==> config.mk <==
export PLATFORM = asap7
export DESIGN_NAME = mem_port_arbiter
export DESIGN_NICKNAME = d
export VERILOG_FILES = /design/src/rtl/mem_arb_pkg.sv /design/src/rtl/mem_arb_prio.sv /design/src/rtl/mem_port_arbiter.sv
export SDC_FILE = /design/constraint.sdc
export NUM_CORES = 1
export LEC_CHECK = 0
export ABC_AREA = 1
export ABC_CLOCK_PERIOD_IN_PS = 540
export BUFFER_PORTS_ARGS = -buffer_cell BUFx2_ASAP7_75t_R
export CAP_MARGIN = 10
export CORE_ASPECT_RATIO = 2
export CORE_MARGIN = 1
export CORE_UTILIZATION = 45
export CORNER = TC
export CTS_BUF_LIST = BUFx16f_ASAP7_75t_R
export CTS_CLUSTER_SIZE = 14
export DETAILED_ROUTE_END_ITERATION = 12
export PLACE_DENSITY = 0.77
export SLEW_MARGIN = 20
export SYNTH_ARGS = -nofsm -noshare
export SYNTH_HDL_FRONTEND = slang
export SYNTH_SLANG_ARGS = --single-unit
==> constraint.sdc <==
# times in ps, capacitances in fF
create_clock -name clk -period 540 [get_ports clk]
set_clock_uncertainty 5 [all_clocks]
set_input_delay 108 -clock clk [delete_from_list [all_inputs] [get_ports clk]]
set_output_delay 108 -clock clk [all_outputs]
set_load 2 [all_outputs]
==> src/rtl/mem_arb_pkg.sv <==
// Shared types and default widths for the single-port RAM arbiter.
package mem_arb_pkg;

  localparam int ADDR_W_DEF = 11;
  localparam int DATA_W_DEF = 32;

  typedef enum logic [1:0] {IDLE, RD_WAIT, RD_DONE} arb_state_t;
  typedef enum logic {OWN_IF, OWN_D} arb_owner_t;

endpackage

==> src/rtl/mem_arb_prio.sv <==
// Winner select between fetch and data requesters, with the data-streak
// counter that bounds how long a pending fetch can be starved.
module mem_arb_prio #(
  parameter int MAX_D_BURST = 4
) (
  input  logic clk,
  input  logic rst,
  input  logic en,
  input  logic if_req,
  input  logic d_req,
  output logic if_win,
  output logic d_win
);

  localparam int STREAK_W = $clog2(MAX_D_BURST + 1);

  logic [STREAK_W-1:0] d_streak;
  logic                at_limit;

  assign at_limit = (d_streak == STREAK_W'(MAX_D_BURST));
  assign d_win    = en & d_req & ~(if_req & at_limit);
  assign if_win   = en & if_req & ~d_win;

  // The streak only matters while a fetch is waiting, so it resets whenever
  // the fetch side is idle or has just been served.
  always_ff @(posedge clk) begin
    if (rst) begin
      d_streak <= '0;
    end else if (!if_req || if_win) begin
      d_streak <= '0;
    end else if (d_win && !at_limit) begin
      d_streak <= d_streak + STREAK_W'(1);
    end
  end

endmodule

==> src/rtl/mem_port_arbiter.sv <==
// Shares one single-port synchronous RAM between the fetch and data ports.
// Define MEM_ARB_STATS_EN to build the grant/stall statistics counters.
module mem_port_arbiter
  import mem_arb_pkg::*;
#(
  parameter int ADDR_W      = ADDR_W_DEF,
  parameter int DATA_W      = DATA_W_DEF,
  parameter int RD_LAT      = 2,
  parameter int MAX_D_BURST = 4
) (
  input  logic              clk,
  input  logic              rst,
  input  logic              if_req,
  input  logic [ADDR_W-1:0] if_addr,
  output logic              if_gnt,
  output logic              if_rvalid,
  output logic [DATA_W-1:0] if_rdata,
  input  logic              d_req,
  input  logic              d_we,
  input  logic [ADDR_W-1:0] d_addr,
  input  logic [DATA_W-1:0] d_wdata,
  output logic              d_gnt,
  output logic              d_rvalid,
  output logic [DATA_W-1:0] d_rdata,
  output logic [ADDR_W-1:0] ram_addr,
  output logic [DATA_W-1:0] ram_wdata,
  output logic              ram_w_en,
  input  logic [DATA_W-1:0] ram_rdata,
  output logic              busy,
  output logic [15:0]       stat_if_gnt,
  output logic [15:0]       stat_d_gnt,
  output logic [15:0]       stat_stall
);

  localparam int LAT_W = (RD_LAT > 1) ? $clog2(RD_LAT) : 1;

  arb_state_t        state;
  arb_owner_t        owner;
  logic [LAT_W-1:0]  lat_cnt;
  logic [ADDR_W-1:0] addr_q;
  logic              arb_en;
  logic              if_win;
  logic              d_win;

  assign arb_en = (state == IDLE) && !rst;

  mem_arb_prio #(
    .MAX_D_BURST(MAX_D_BURST)
  ) u_prio (
    .clk   (clk),
    .rst   (rst),
    .en    (arb_en),
    .if_req(if_req),
    .d_req (d_req),
    .if_win(if_win),
    .d_win (d_win)
  );

  assign if_gnt    = if_win;
  assign d_gnt     = d_win;
  assign ram_w_en  = d_win & d_we;
  assign ram_wdata = ram_w_en ? d_wdata : '0;
  assign ram_addr  = d_win ? d_addr : (if_win ? if_addr : addr_q);
  assign busy      = (state != IDLE);

  // Stores complete in their grant cycle; reads park the FSM until the RAM
  // data is captured into the owning port's register.
  always_ff @(posedge clk) begin
    if (rst) begin
      state     <= IDLE;
      owner     <= OWN_IF;
      lat_cnt   <= '0;
      addr_q    <= '0;
      if_rvalid <= 1'b0;
      d_rvalid  <= 1'b0;
      if_rdata  <= '0;
      d_rdata   <= '0;
    end else begin
      if_rvalid <= 1'b0;
      d_rvalid  <= 1'b0;
      unique case (state)
        IDLE: begin
          if (d_win) begin
            addr_q <= d_addr;
            if (!d_we) begin
              owner   <= OWN_D;
              lat_cnt <= LAT_W'(RD_LAT - 1);
              state   <= (RD_LAT == 1) ? RD_DONE : RD_WAIT;
            end
          end else if (if_win) begin
            addr_q  <= if_addr;
            owner   <= OWN_IF;
            lat_cnt <= LAT_W'(RD_LAT - 1);
            state   <= (RD_LAT == 1) ? RD_DONE : RD_WAIT;
          end
        end
        RD_WAIT: begin
          lat_cnt <= lat_cnt - LAT_W'(1);
          if (lat_cnt <= LAT_W'(1)) begin
            state <= RD_DONE;
          end
        end
        RD_DONE: begin
          if (owner == OWN_IF) begin
            if_rdata  <= ram_rdata;
            if_rvalid <= 1'b1;
          end else begin
            d_rdata  <= ram_rdata;
            d_rvalid <= 1'b1;
          end
          state <= IDLE;
        end
        default: state <= IDLE;
      endcase
    end
  end

`ifdef MEM_ARB_STATS_EN
  logic [15:0] if_cnt;
  logic [15:0] d_cnt;
  logic [15:0] stall_cnt;
  logic        stalled;

  assign stalled = (if_req | d_req) & ~(if_win | d_win);

  // Saturating counters so a long run never wraps back to a small value.
  always_ff @(posedge clk) begin
    if (rst) begin
      if_cnt    <= '0;
      d_cnt     <= '0;
      stall_cnt <= '0;
    end else begin
      if (if_win && if_cnt != 16'hFFFF)      if_cnt    <= if_cnt + 16'd1;
      if (d_win && d_cnt != 16'hFFFF)        d_cnt     <= d_cnt + 16'd1;
      if (stalled && stall_cnt != 16'hFFFF)  stall_cnt <= stall_cnt + 16'd1;
    end
  end

  assign stat_if_gnt = if_cnt;
  assign stat_d_gnt  = d_cnt;
  assign stat_stall  = stall_cnt;
`else
  assign stat_if_gnt = '0;
  assign stat_d_gnt  = '0;
  assign stat_stall  = '0;
`endif

endmodule

==> results.py, run 1 <==
metrics = {
    "critical_path": {
        "crit_family": "simple AND/OR/NAND/NOR gates",
        "critical_path_buf_inv_count": 2,
        "cp_common_cell": "NAND2x1",
        "crit_type": "reg2out",
        "worstPathCellList": "AND2x2 > NAND2x2 > AOI21x1 > BUFx3 > NAND2x1 > NAND2x1 > BUFx2",
        "endpoint_kind": "primary output",
        "cp.arrival_ps": 341,
        "worstPathMaxFanout": 26,
        "cpPeakStageDelay_ps": 72,
        "cp_data_required_time_ps": 427,
        "worstSetupStartpointType": "flop",
        "slowest_stage": "DFFHQNx1",
    },
    "layout": {
        "nNetsFinal": 816,
        "nFillCells": 805,
        "antennaDiodeCount": 0,
        "register_area_um2": 24.2,
        "layout-drive-gt1-share_pct": 37.5,
        "area_delta_synth_final_pct": 27.6,
        "multi_input_area_um2": 31.6,
        "fin_util_pct": 58.2,
        "stdcell_area_um2": 86.9,
    },
    "cts": {
        "cts_sinks": 83,
        "cts_resized": 0,
        "htree_levels": 3,
        "postCtsSetupBuffers": 0,
        "cts_buffers": 9,
        "clk_latency_ps": 47,
        "holdBufCountCts": 0,
        "root_buffer": "BUFx16f",
        "clkSlewWorstSetupHoldPaths_ps": 12,
        "clock_path_buffers": 2,
        "cts_tree": "done",
    },
    "routing": {
        "wl_per_cell_um": 1.64,
        "firstDrtPassIters": 4,
        "drt-vias-per-instance": 5.47,
        "drtAntennaViolNets": 0,
        "drc": 0,
        "drtIter0Drc": 116,
        "vias": 4696,
        "routed_wl_mm": 1.41,
    },
    "power": {
        "power.total_mw": 0.510,
        "peakVddDrop_mv": 2.34,
        "leakage_nw": 78.2,
        "powerDensity_nw_per_um2": 5870,
    },
    "die": {
        "die_w_um": 10.7,
        "core_um2": 149,
        "ios": 252,
        "die_y_um": 19.4,
        "die-area_um2": 207,
        "rows": 64,
        "start_util_pct": 45.6,
    },
    "logic_synthesis": {
        "yosysTopAreaCellShare_pct": 35.5,
        "synthTopCellsByArea": "DFFHQNx1 36%, AND3x4 8.7%, AOI21x1 8.2%",
        "synth-seq-cells": 83,
        "ys_seq_area_share_pct": 35.5,
        "yosysWarnings": 1,
        "synth_cell_types": 23,
        "synthCells": 537,
        "synth.avg_cell_area_um2": 0.127,
        "yosys.area.top_type": "DFFHQNx1",
        "syn_area_um2": 68.1,
    },
    "sta": {
        "tightest_slew_ps": 178,
        "finalSetupTns_ps": 0,
        "fmax_mhz": 2200,
        "fin_ws_ps": 86.0,
        "worst_slew_margin_rel_pct": 44.4,
        "drv_slew": 0,
        "period_share_pct": 84.1,
        "fin_crit_ps": 454,
        "setup_viol": 0,
        "hold_viol": 0,
        "rsz0062_at_grt": "no",
    },
    "job": {
        "maxCapViolations": 0,
    },
    "place": {
        "placed_area_um2": 81.8,
        "hpwl_mm": 1.10,
        "dpl_worst_slack_ps": 100,
        "place_congestion": 0.542,
        "io_buffers": 203,
    },
    "grt": {
        "gr-usage-all-layers_pct": 8.05,
        "grt_use_m3_pct": 14.5,
        "use_m2_pct": 16.2,
        "grtUsagem4_pct": 4.63,
        "grt_overflow": 0,
        "grt_pass1_wl_mm": 2.17,
        "grt_max_degree": 72,
        "grt_pass1_vias": 4656,
        "top_usage_layer": "M2",
    },
    "status": {
        "status": "finished clean",
    },
    "min_path": {
        "hp-class": "reg2reg",
    },
}
## metrics by stage
step | instances | hold slack (ps)
2_1_floorplan | 584 | 46.4
3_3_place_gp | 838 | 47.5
3_5_place_dp | 838 | 48.0
4_1_cts | 854 | 48.1
5_1_grt | 858 | 49.5
6_report | 858 | 47.6
## cell usage after synthesis
cell type	number
XOR2x2	3
AND3x1	17
NAND2x1	24
AO21x1	32
BUFx2	65
AND2x2	3
INVx1	108
BUFx6f	8
BUFx12f	4
NOR2x1	51
NOR2x2	3
AOI21x1	48
AND3x4	29
BUFx3	5
OA21x2	1
OAI21x1	15
INVx6	1
DFFHQNx1	83
AOI211x1	31
NAND2x2	3
TIELOx1	1
NAND3x2	1
INVx2	1
## cells in the final DEF (no fill, tap or decap)
cell type,instances
BUFx3,6
INVx1,107
XOR2x2,3
NAND3x2,1
BUFx2,202
INVx6,2
NOR2x1,51
AND3x4,29
OAI21x1,15
NAND2x1,24
NOR2x2,3
TIELOx1,48
DFFHQNx1,83
INVx3,2
AND3x1,17
INVx5,1
NAND2x2,3
OA21x2,1
CKINVDCx5p33,1
AO21x1,32
AOI21x1,48
INVx2,3
AOI211x1,31
BUFx12,1
BUFx16f,13
AND2x2,3
## kinds of logic (layout without fill, tap and decap cells)
logic type / count (synthesis) / count (layout) / share of synthesized area, %
AOI/OAI and AO/OA: 127 / 127 / 23.0
other: 1 / 48 / 0.0642
and+or+nand+nor: 131 / 131 / 22.6
DFF: 83 / 83 / 35.5
buffers and inverters: 192 / 338 / 18.1
xor gates and xnor gates: 3 / 3 / 0.707
## registers in the layout (all words and copies together) (netlist names)
signal and count:
addr_q 11, d_rdata 32, d_rvalid 1, if_rdata 32, if_rvalid 1, owner 1
state 2, u_prio.d_streak 3
## layout make-up
| type | count | area share [%] |
|---|---|---|
| multi-input cells | 261 | 36.3 |
| flip-flops and latches | 83 | 27.9 |
| repair buffers | 212 | 18.9 |
| inverters | 110 | 5.65 |
| well taps | 128 | 4.30 |
| clock buffers | 10 | 3.69 |
| tie cells | 48 | 2.42 |
| clock inverters | 6 | 0.856 |
## routing by layer
layer	share of wire [%]	wire length, um
M2	35	487
M3	44	614
M4	13	180
M5	8.9	125
M6	0	0
M7	0	0
## where the power goes
group	internal [mW]	switching [mW]	leakage, nW
registers	0.196	0.00340	18.3
clock network	0.133	0.0815	5.74
logic	0.0396	0.0565	54.2
total	0.368	0.141	78.2
## worst paths after layout
path         slack (ps)        start  cells past startpoint           to
max                  86     state[0]                      7  ram_addr[6]
min                  48  d_rdata[10]                      1  d_rdata[10]
max reg2reg         226     state[1]                      5   d_rdata[0]
min reg2reg          48  d_rdata[10]                      1  d_rdata[10]
Power figures use the tool's default switching activity.
==> run 2: changes to the inputs <==
--- a/config.mk
+++ b/config.mk
@@ -6,17 +6,17 @@
 export NUM_CORES = 1
 export LEC_CHECK = 0
 export ABC_AREA = 1
-export ABC_CLOCK_PERIOD_IN_PS = 540
+export ABC_CLOCK_PERIOD_IN_PS = 390
 export BUFFER_PORTS_ARGS = -buffer_cell BUFx2_ASAP7_75t_R
 export CAP_MARGIN = 10
 export CORE_ASPECT_RATIO = 2
 export CORE_MARGIN = 1
-export CORE_UTILIZATION = 45
+export CORE_UTILIZATION = 44
 export CORNER = TC
 export CTS_BUF_LIST = BUFx16f_ASAP7_75t_R
 export CTS_CLUSTER_SIZE = 14
 export DETAILED_ROUTE_END_ITERATION = 12
-export PLACE_DENSITY = 0.77
+export PLACE_DENSITY = 0.79
 export SLEW_MARGIN = 20
 export SYNTH_ARGS = -nofsm -noshare
 export SYNTH_HDL_FRONTEND = slang
==> constraint.sdc (replaced) <==
# times in ps, capacitances in fF
create_clock -name clk -period 390 [get_ports clk]
set_clock_uncertainty 5 [all_clocks]
set_input_delay 78 -clock clk [delete_from_list [all_inputs] [get_ports clk]]
set_output_delay 78 -clock clk [all_outputs]
set_load 2 [all_outputs]
==> run 2 against run 1 <==
  * Global-route usage grew 0.71 points
  * Via count grew 1.8%
  * Clock-buffer cell count is the same
  * Critical path depth is the same
  * Sequential cell count is the same
  * Cell area is essentially flat
  * Clock power grew 33%
  * Total power grew 37%
  * Combinational power grew 41%
  * Worst setup slack lost 76 ps
  * Highest routed layer unchanged
==> results.py, run 2 (synthesized netlist as in run 1, its figures left out) <==
metrics = {
    "power": {
        "p_int_mw": 0.507,
        "pwr-share-clk_pct": 40.8,
        "pwr-share-seq_pct": 39.7,
        "powerDensity_nw_per_um2": 8030,
        "leakage_nw": 77.9,
        "switching_power_mw": 0.190,
        "peakVddDrop_mv": 3.13,
        "combPwrFrac_pct": 19.5,
        "netSwitchingFraction_pct": 27.2,
    },
    "sta": {
        "period_share_pct": 97.3,
        "drv_slew": 0,
        "fmax_mhz": 2630,
        "tightest_slew_ps": 177,
        "worst_slew_margin_rel_pct": 44.8,
        "rsz0062_at_grt": "no",
        "fin_crit_ps": 380,
        "finalSetupTns_ps": 0,
        "hold_slack_ps": 48.1,
        "setup_viol": 0,
        "hold_viol": 0,
    },
    "cts": {
        "root_buffer": "BUFx16f",
        "cts_tree": "done",
        "clk_latency_ps": 47,
        "cts_sinks": 83,
        "htree_levels": 3,
        "holdBufCountCts": 0,
        "clock_path_buffers": 2,
        "cts_buffers": 9,
        "clkSlewWorstSetupHoldPaths_ps": 11,
    },
    "critical_path": {
        "regToRegStartpoint": "state[0]",
        "cpPeakStageDelay_ps": 66,
        "endpoint_kind": "primary output",
        "cp_common_cell": "NAND2x1",
        "cp_data_required_time_ps": 307,
        "cp-startpoint": "u_prio.d_streak[1]",
        "slowest_stage": "DFFHQNx1",
        "worstPathCellList": "NAND3x2 > INVx1 > AOI21x1 > BUFx10 > NAND2x1 > NAND2x1 > BUFx2",
        "crit_type": "reg2out",
        "worstPathMaxFanout": 31,
        "cp.arrival_ps": 297,
        "worstSetupStartpointType": "flop",
        "ff2ff_path_depth": 5,
    },
    "grt": {
        "grt_pass1_wl_mm": 2.37,
        "gr-usage-all-layers_pct": 8.76,
        "grt_pass1_vias": 5053,
        "grt_overflow": 0,
        "grt_max_degree": 66,
    },
    "layout": {
        "area_delta_synth_final_pct": 27.5,
        "final_common_cell": "BUFx2",
        "stdcell_area_um2": 86.8,
        "antennaDiodeCount": 0,
        "layout_common_cells": "202 x BUFx2, 107 x INVx1, 82 x DFFHQNx1, 51 x NOR2x1",
        "top_regs": "d_rdata x32, if_rdata x32, addr_q x11",
        "layout-drive-gt1-share_pct": 39.1,
        "nNetsFinal": 820,
    },
    "die": {
        "rows": 64,
        "die-area_um2": 212,
        "die_y_um": 19.6,
        "start_util_pct": 45.0,
        "core_um2": 151,
        "die_w_um": 10.8,
        "ios": 252,
    },
    "routing": {
        "routed_wl_mm": 1.49,
        "drtAntennaViolNets": 0,
        "vias": 4780,
        "wl_per_cell_um": 1.73,
        "drc": 0,
        "drtIter0Drc": 116,
        "firstDrtPassIters": 3,
        "drt-vias-per-instance": 5.55,
    },
    "status": {
        "status": "finished clean",
    },
    "place": {
        "hpwl_mm": 1.22,
        "io_buffers": 203,
        "place_congestion": 0.575,
        "placed_area_um2": 82.2,
    },
    "min_path": {
        "hp-class": "reg2reg",
        "min-delay-start": "d_rdata[30]",
        "whs_path_depth": 1,
    },
    "job": {
        "maxCapViolations": 0,
    },
}
## run 2: changes by cell type in the layout (fill, tap and decap cells not counted), moves of 2 or more
cell | previous run | this run
BUFx16f | 13 | 10
BUFx6f | 0 | 2
INVx2 | 3 | 6
NAND2x1 | 24 | 16
NAND2x2 | 3 | 11
BUFx3 | 6 | 10
## run 2: power by group through the flow
stage,clock network (mW),registers [mW],logic [mW]
after floorplan,0,0.283,0.106
after global placement,0,0.283,0.130
after detailed placement,0,0.283,0.131
after CTS,0.288,0.277,0.133
after global routing,0.296,0.277,0.143
final,0.285,0.277,0.136
## run 2: metrics by stage
| step | power, mW | worst slack (ps) | util [%] | std cells |
|---|---|---|---|---|
| 2_1_floorplan | 0.389 | 87.5 | - | 584 |
| 3_3_place_gp | 0.413 | 39.7 | 54.4 | 841 |
| 3_5_place_dp | 0.415 | 35.1 | 54.4 | 841 |
| 4_1_cts | 0.698 | 1.50 | 56.8 | 858 |
| 5_1_grt | 0.716 | 0.199 | 57.4 | 862 |
| 6_report | 0.697 | 10.4 | 57.4 | 862 |
## run 2: routing by layer
layer  global-route usage, %  wire [um]  up-vias
M7                         0          0        -
M6                         0          0        0
M4                      5.60        200      119
M1                         -          -     1961
M5                      4.15        103        0
M3                      19.0        759      319
M2                      13.8        426     2381
## run 2: critical path, delay by kind of cell, from the launching register on
family                 cells  cell delay [ps]
AOI/OAI and AO/OA          1               20
buffers and inverters      3               79
DFF                        1               66
and+or+nand+nor            3               72
## run 2: final timing paths
| check | end | slack (ps) |
|---|---|---|
| max | ram_addr[7] | 10 |
| min reg2reg | d_rdata[30] | 48 |
| max reg2reg | if_rdata[29] | 118 |
| min | d_rdata[30] | 48 |
## run 2: area by class of cell
type                    count  area [um2]
clock buffers              10        3.21
clock inverters             6       0.379
fillers                   760        64.3
inverters                 110        4.91
multi-input cells         261        32.1
flip-flops and latches     83        24.2
well taps                 128        3.73
tie cells                  48        2.10
repair buffers            216        16.2
## run 2: repair_timing
item / CTS / global route
pin swaps: 0 / 1
setup buffers: 1 / 4
setup endpoints to repair: 43 / 13
resized for setup: 2 / 11
==> run 3: changes to the inputs <==
--- a/config.mk
+++ b/config.mk
@@ -6,17 +6,17 @@
 export NUM_CORES = 1
 export LEC_CHECK = 0
 export ABC_AREA = 1
-export ABC_CLOCK_PERIOD_IN_PS = 390
+export ABC_CLOCK_PERIOD_IN_PS = 415
 export BUFFER_PORTS_ARGS = -buffer_cell BUFx2_ASAP7_75t_R
 export CAP_MARGIN = 10
 export CORE_ASPECT_RATIO = 2
 export CORE_MARGIN = 1
-export CORE_UTILIZATION = 44
+export CORE_UTILIZATION = 45
 export CORNER = TC
 export CTS_BUF_LIST = BUFx16f_ASAP7_75t_R
 export CTS_CLUSTER_SIZE = 14
 export DETAILED_ROUTE_END_ITERATION = 12
-export PLACE_DENSITY = 0.79
+export PLACE_DENSITY = 0.77
 export SLEW_MARGIN = 20
 export SYNTH_ARGS = -nofsm -noshare
 export SYNTH_HDL_FRONTEND = slang
==> constraint.sdc (replaced) <==
# times in ps, capacitances in fF
create_clock -name clk -period 415 [get_ports clk]
set_clock_uncertainty 5 [all_clocks]
set_input_delay 83 -clock clk [delete_from_list [all_inputs] [get_ports clk]]
set_output_delay 83 -clock clk [all_outputs]
set_load 2 [all_outputs]
==> run 3 against run 2 <==
  * Die area decreased by 1.9%
  * Sequential power decreased by 6%
  * Global-route usage decreased by 0.67 points
  * Clock-buffer cell count increased by 2
==> results.py, run 3 (synthesized netlist as in run 1, its figures left out) <==
metrics = {
    "critical_path": {
        "worstSetupStartpointType": "flop",
        "cpPeakStageDelay_ps": 73,
        "worstPathMaxFanout": 34,
        "crit_family": "simple AND/OR/NAND/NOR gates",
        "cp_data_required_time_ps": 327,
        "ff2ff_path_depth": 5,
        "worstPathCellList": "AND2x4 > NAND2x2 > AOI21x1 > BUFx6f > NAND2x1 > NAND2x1 > BUFx2",
        "endpoint_kind": "primary output",
        "crit_end": "ram_addr[6]",
        "r2r_end": "if_rdata[24]",
        "rrSetupSlack_ps": 143,
        "crit_type": "reg2out",
        "critical_path_buf_inv_count": 2,
        "cp-startpoint": "state[0]",
        "regToRegStartpoint": "state[1]",
        "slowest_stage": "DFFHQNx1",
        "cp_common_cell": "NAND2x1",
        "cp.arrival_ps": 316,
        "worst-path-stages": 7,
    },
    "routing": {
        "drtAntennaViolNets": 0,
        "firstDrtPassIters": 2,
        "drtIter0Drc": 63,
        "vias": 4846,
        "drc": 0,
        "drt-vias-per-instance": 5.65,
        "routed_wl_mm": 1.41,
        "wl_per_cell_um": 1.64,
    },
    "sta": {
        "period_share_pct": 97.4,
        "worst_slew_margin_rel_pct": 43.6,
        "fmax_mhz": 2470,
        "drv_slew": 0,
        "hold_viol": 0,
        "tightest_slew_ps": 181,
        "fin_ws_ps": 10.6,
        "fin_crit_ps": 404,
        "setup_viol": 0,
        "finalSetupTns_ps": 0,
        "rsz0062_at_grt": "no",
    },
    "grt": {
        "grt_pass1_wl_mm": 2.21,
        "grt_overflow": 0,
        "grt_pass1_vias": 4827,
        "gr-usage-all-layers_pct": 8.09,
        "grt_max_degree": 66,
    },
    "min_path": {
        "hp-class": "reg2reg",
        "min-delay-start": "d_rdata[6]",
    },
    "place": {
        "place_congestion": 0.542,
        "hpwl_mm": 1.11,
        "dpl_worst_slack_ps": 22.7,
        "io_buffers": 203,
    },
    "cts": {
        "clkSlewWorstSetupHoldPaths_ps": 11,
        "cts_tree": "done",
        "htree_levels": 3,
        "root_buffer": "BUFx16f",
        "cts_buffers": 9,
        "cts_sinks": 83,
        "clock_path_buffers": 2,
        "holdBufCountCts": 0,
        "clk_latency_ps": 47,
    },
    "job": {
        "maxCapViolations": 0,
    },
    "power": {
        "powerDensity_nw_per_um2": 7940,
        "peakVddDrop_mv": 3.09,
        "leakage_nw": 77.6,
        "power.total_mw": 0.687,
    },
    "layout": {
        "layout-drive-gt1-share_pct": 37.5,
        "final_common_cell": "BUFx2",
        "area_delta_synth_final_pct": 27.1,
        "top_regs": "d_rdata x32, if_rdata x32, addr_q x11",
        "layout_common_cells": "202 x BUFx2, 107 x INVx1, 83 x DFFHQNx1, 51 x NOR2x1",
        "nNetsFinal": 816,
        "antennaDiodeCount": 0,
    },
    "status": {
        "status": "finished clean",
    },
    "die": {
        "die_y_um": 19.4,
        "start_util_pct": 45.6,
        "ios": 252,
        "die-area_um2": 207,
        "die_w_um": 10.7,
        "rows": 64,
        "core_um2": 149,
    },
}
==> run 3: cell types whose count changed in the layout (fill, tap and decap cells not counted), sizes merged <==
cell  before  now
BUF      226  224
INV      116  114
==> run 3: what timing repair did <==
item,CTS,global route
gates resized for setup,0,1
setup buffers,0,2
setup endpoints to repair,0,26
==> run 3: worst min path at each step <==
stage	slack (ps)	end	cells after the start
2_1_floorplan	46	d_rdata[11]	1
3_3_place_gp	47	d_rdata[2]	1
3_5_place_dp	48	d_rdata[28]	1
4_1_cts	48	d_rdata[21]	1
5_1_grt	49	d_rdata[2]	1
6_report	48	d_rdata[6]	1
==> run 3: area by class of cell <==
type / instances / area (um2)
Clock inverter: 4 / 0.292
Sequential cell: 83 / 24.2
Multi-Input combinational cell: 261 / 31.6
Timing Repair Buffer: 212 / 15.8
Tap cell: 128 / 3.73
Tie cell: 48 / 2.10
Clock buffer: 12 / 3.85
Inverter: 110 / 4.91
Fill cell: 804 / 62.8
==> run 3: worst reg2reg max path, stage delays in order (launching register included) <==
cell,delay [ps]
DFFHQNx1,67
INVx1,22
AND3x1,30
BUFx6f,43
NOR2x1,66
AOI211x1,19
==> run 3: routing by layer <==
layer,global-route usage [%],routed length [um]
M2,17.4,502
M3,14.5,615
M4,3.89,170
M5,4.32,121
M6,0,0
M7,0,0
==> run 3: per-stage QoR <==
step	util, %	cells	instance area (um2)	hold slack (ps)
3_3_place_gp	55.0	840	82.0	47.4
4_1_cts	57.7	856	86.2	48.1
5_1_grt	58.0	858	86.5	49.5
6_report	58.0	858	86.5	47.7
3_5_place_dp	55.0	840	82.0	47.9
2_1_floorplan	-	584	70.1	46.4
==> run 3: power by group <==
part / switching [mW] / total [mW] / internal (mW)
sequential: 0.00452 / 0.260 / 0.256
combinational: 0.0734 / 0.124 / 0.0506
clock: 0.102 / 0.303 / 0.201
total: 0.180 / 0.687 / 0.507
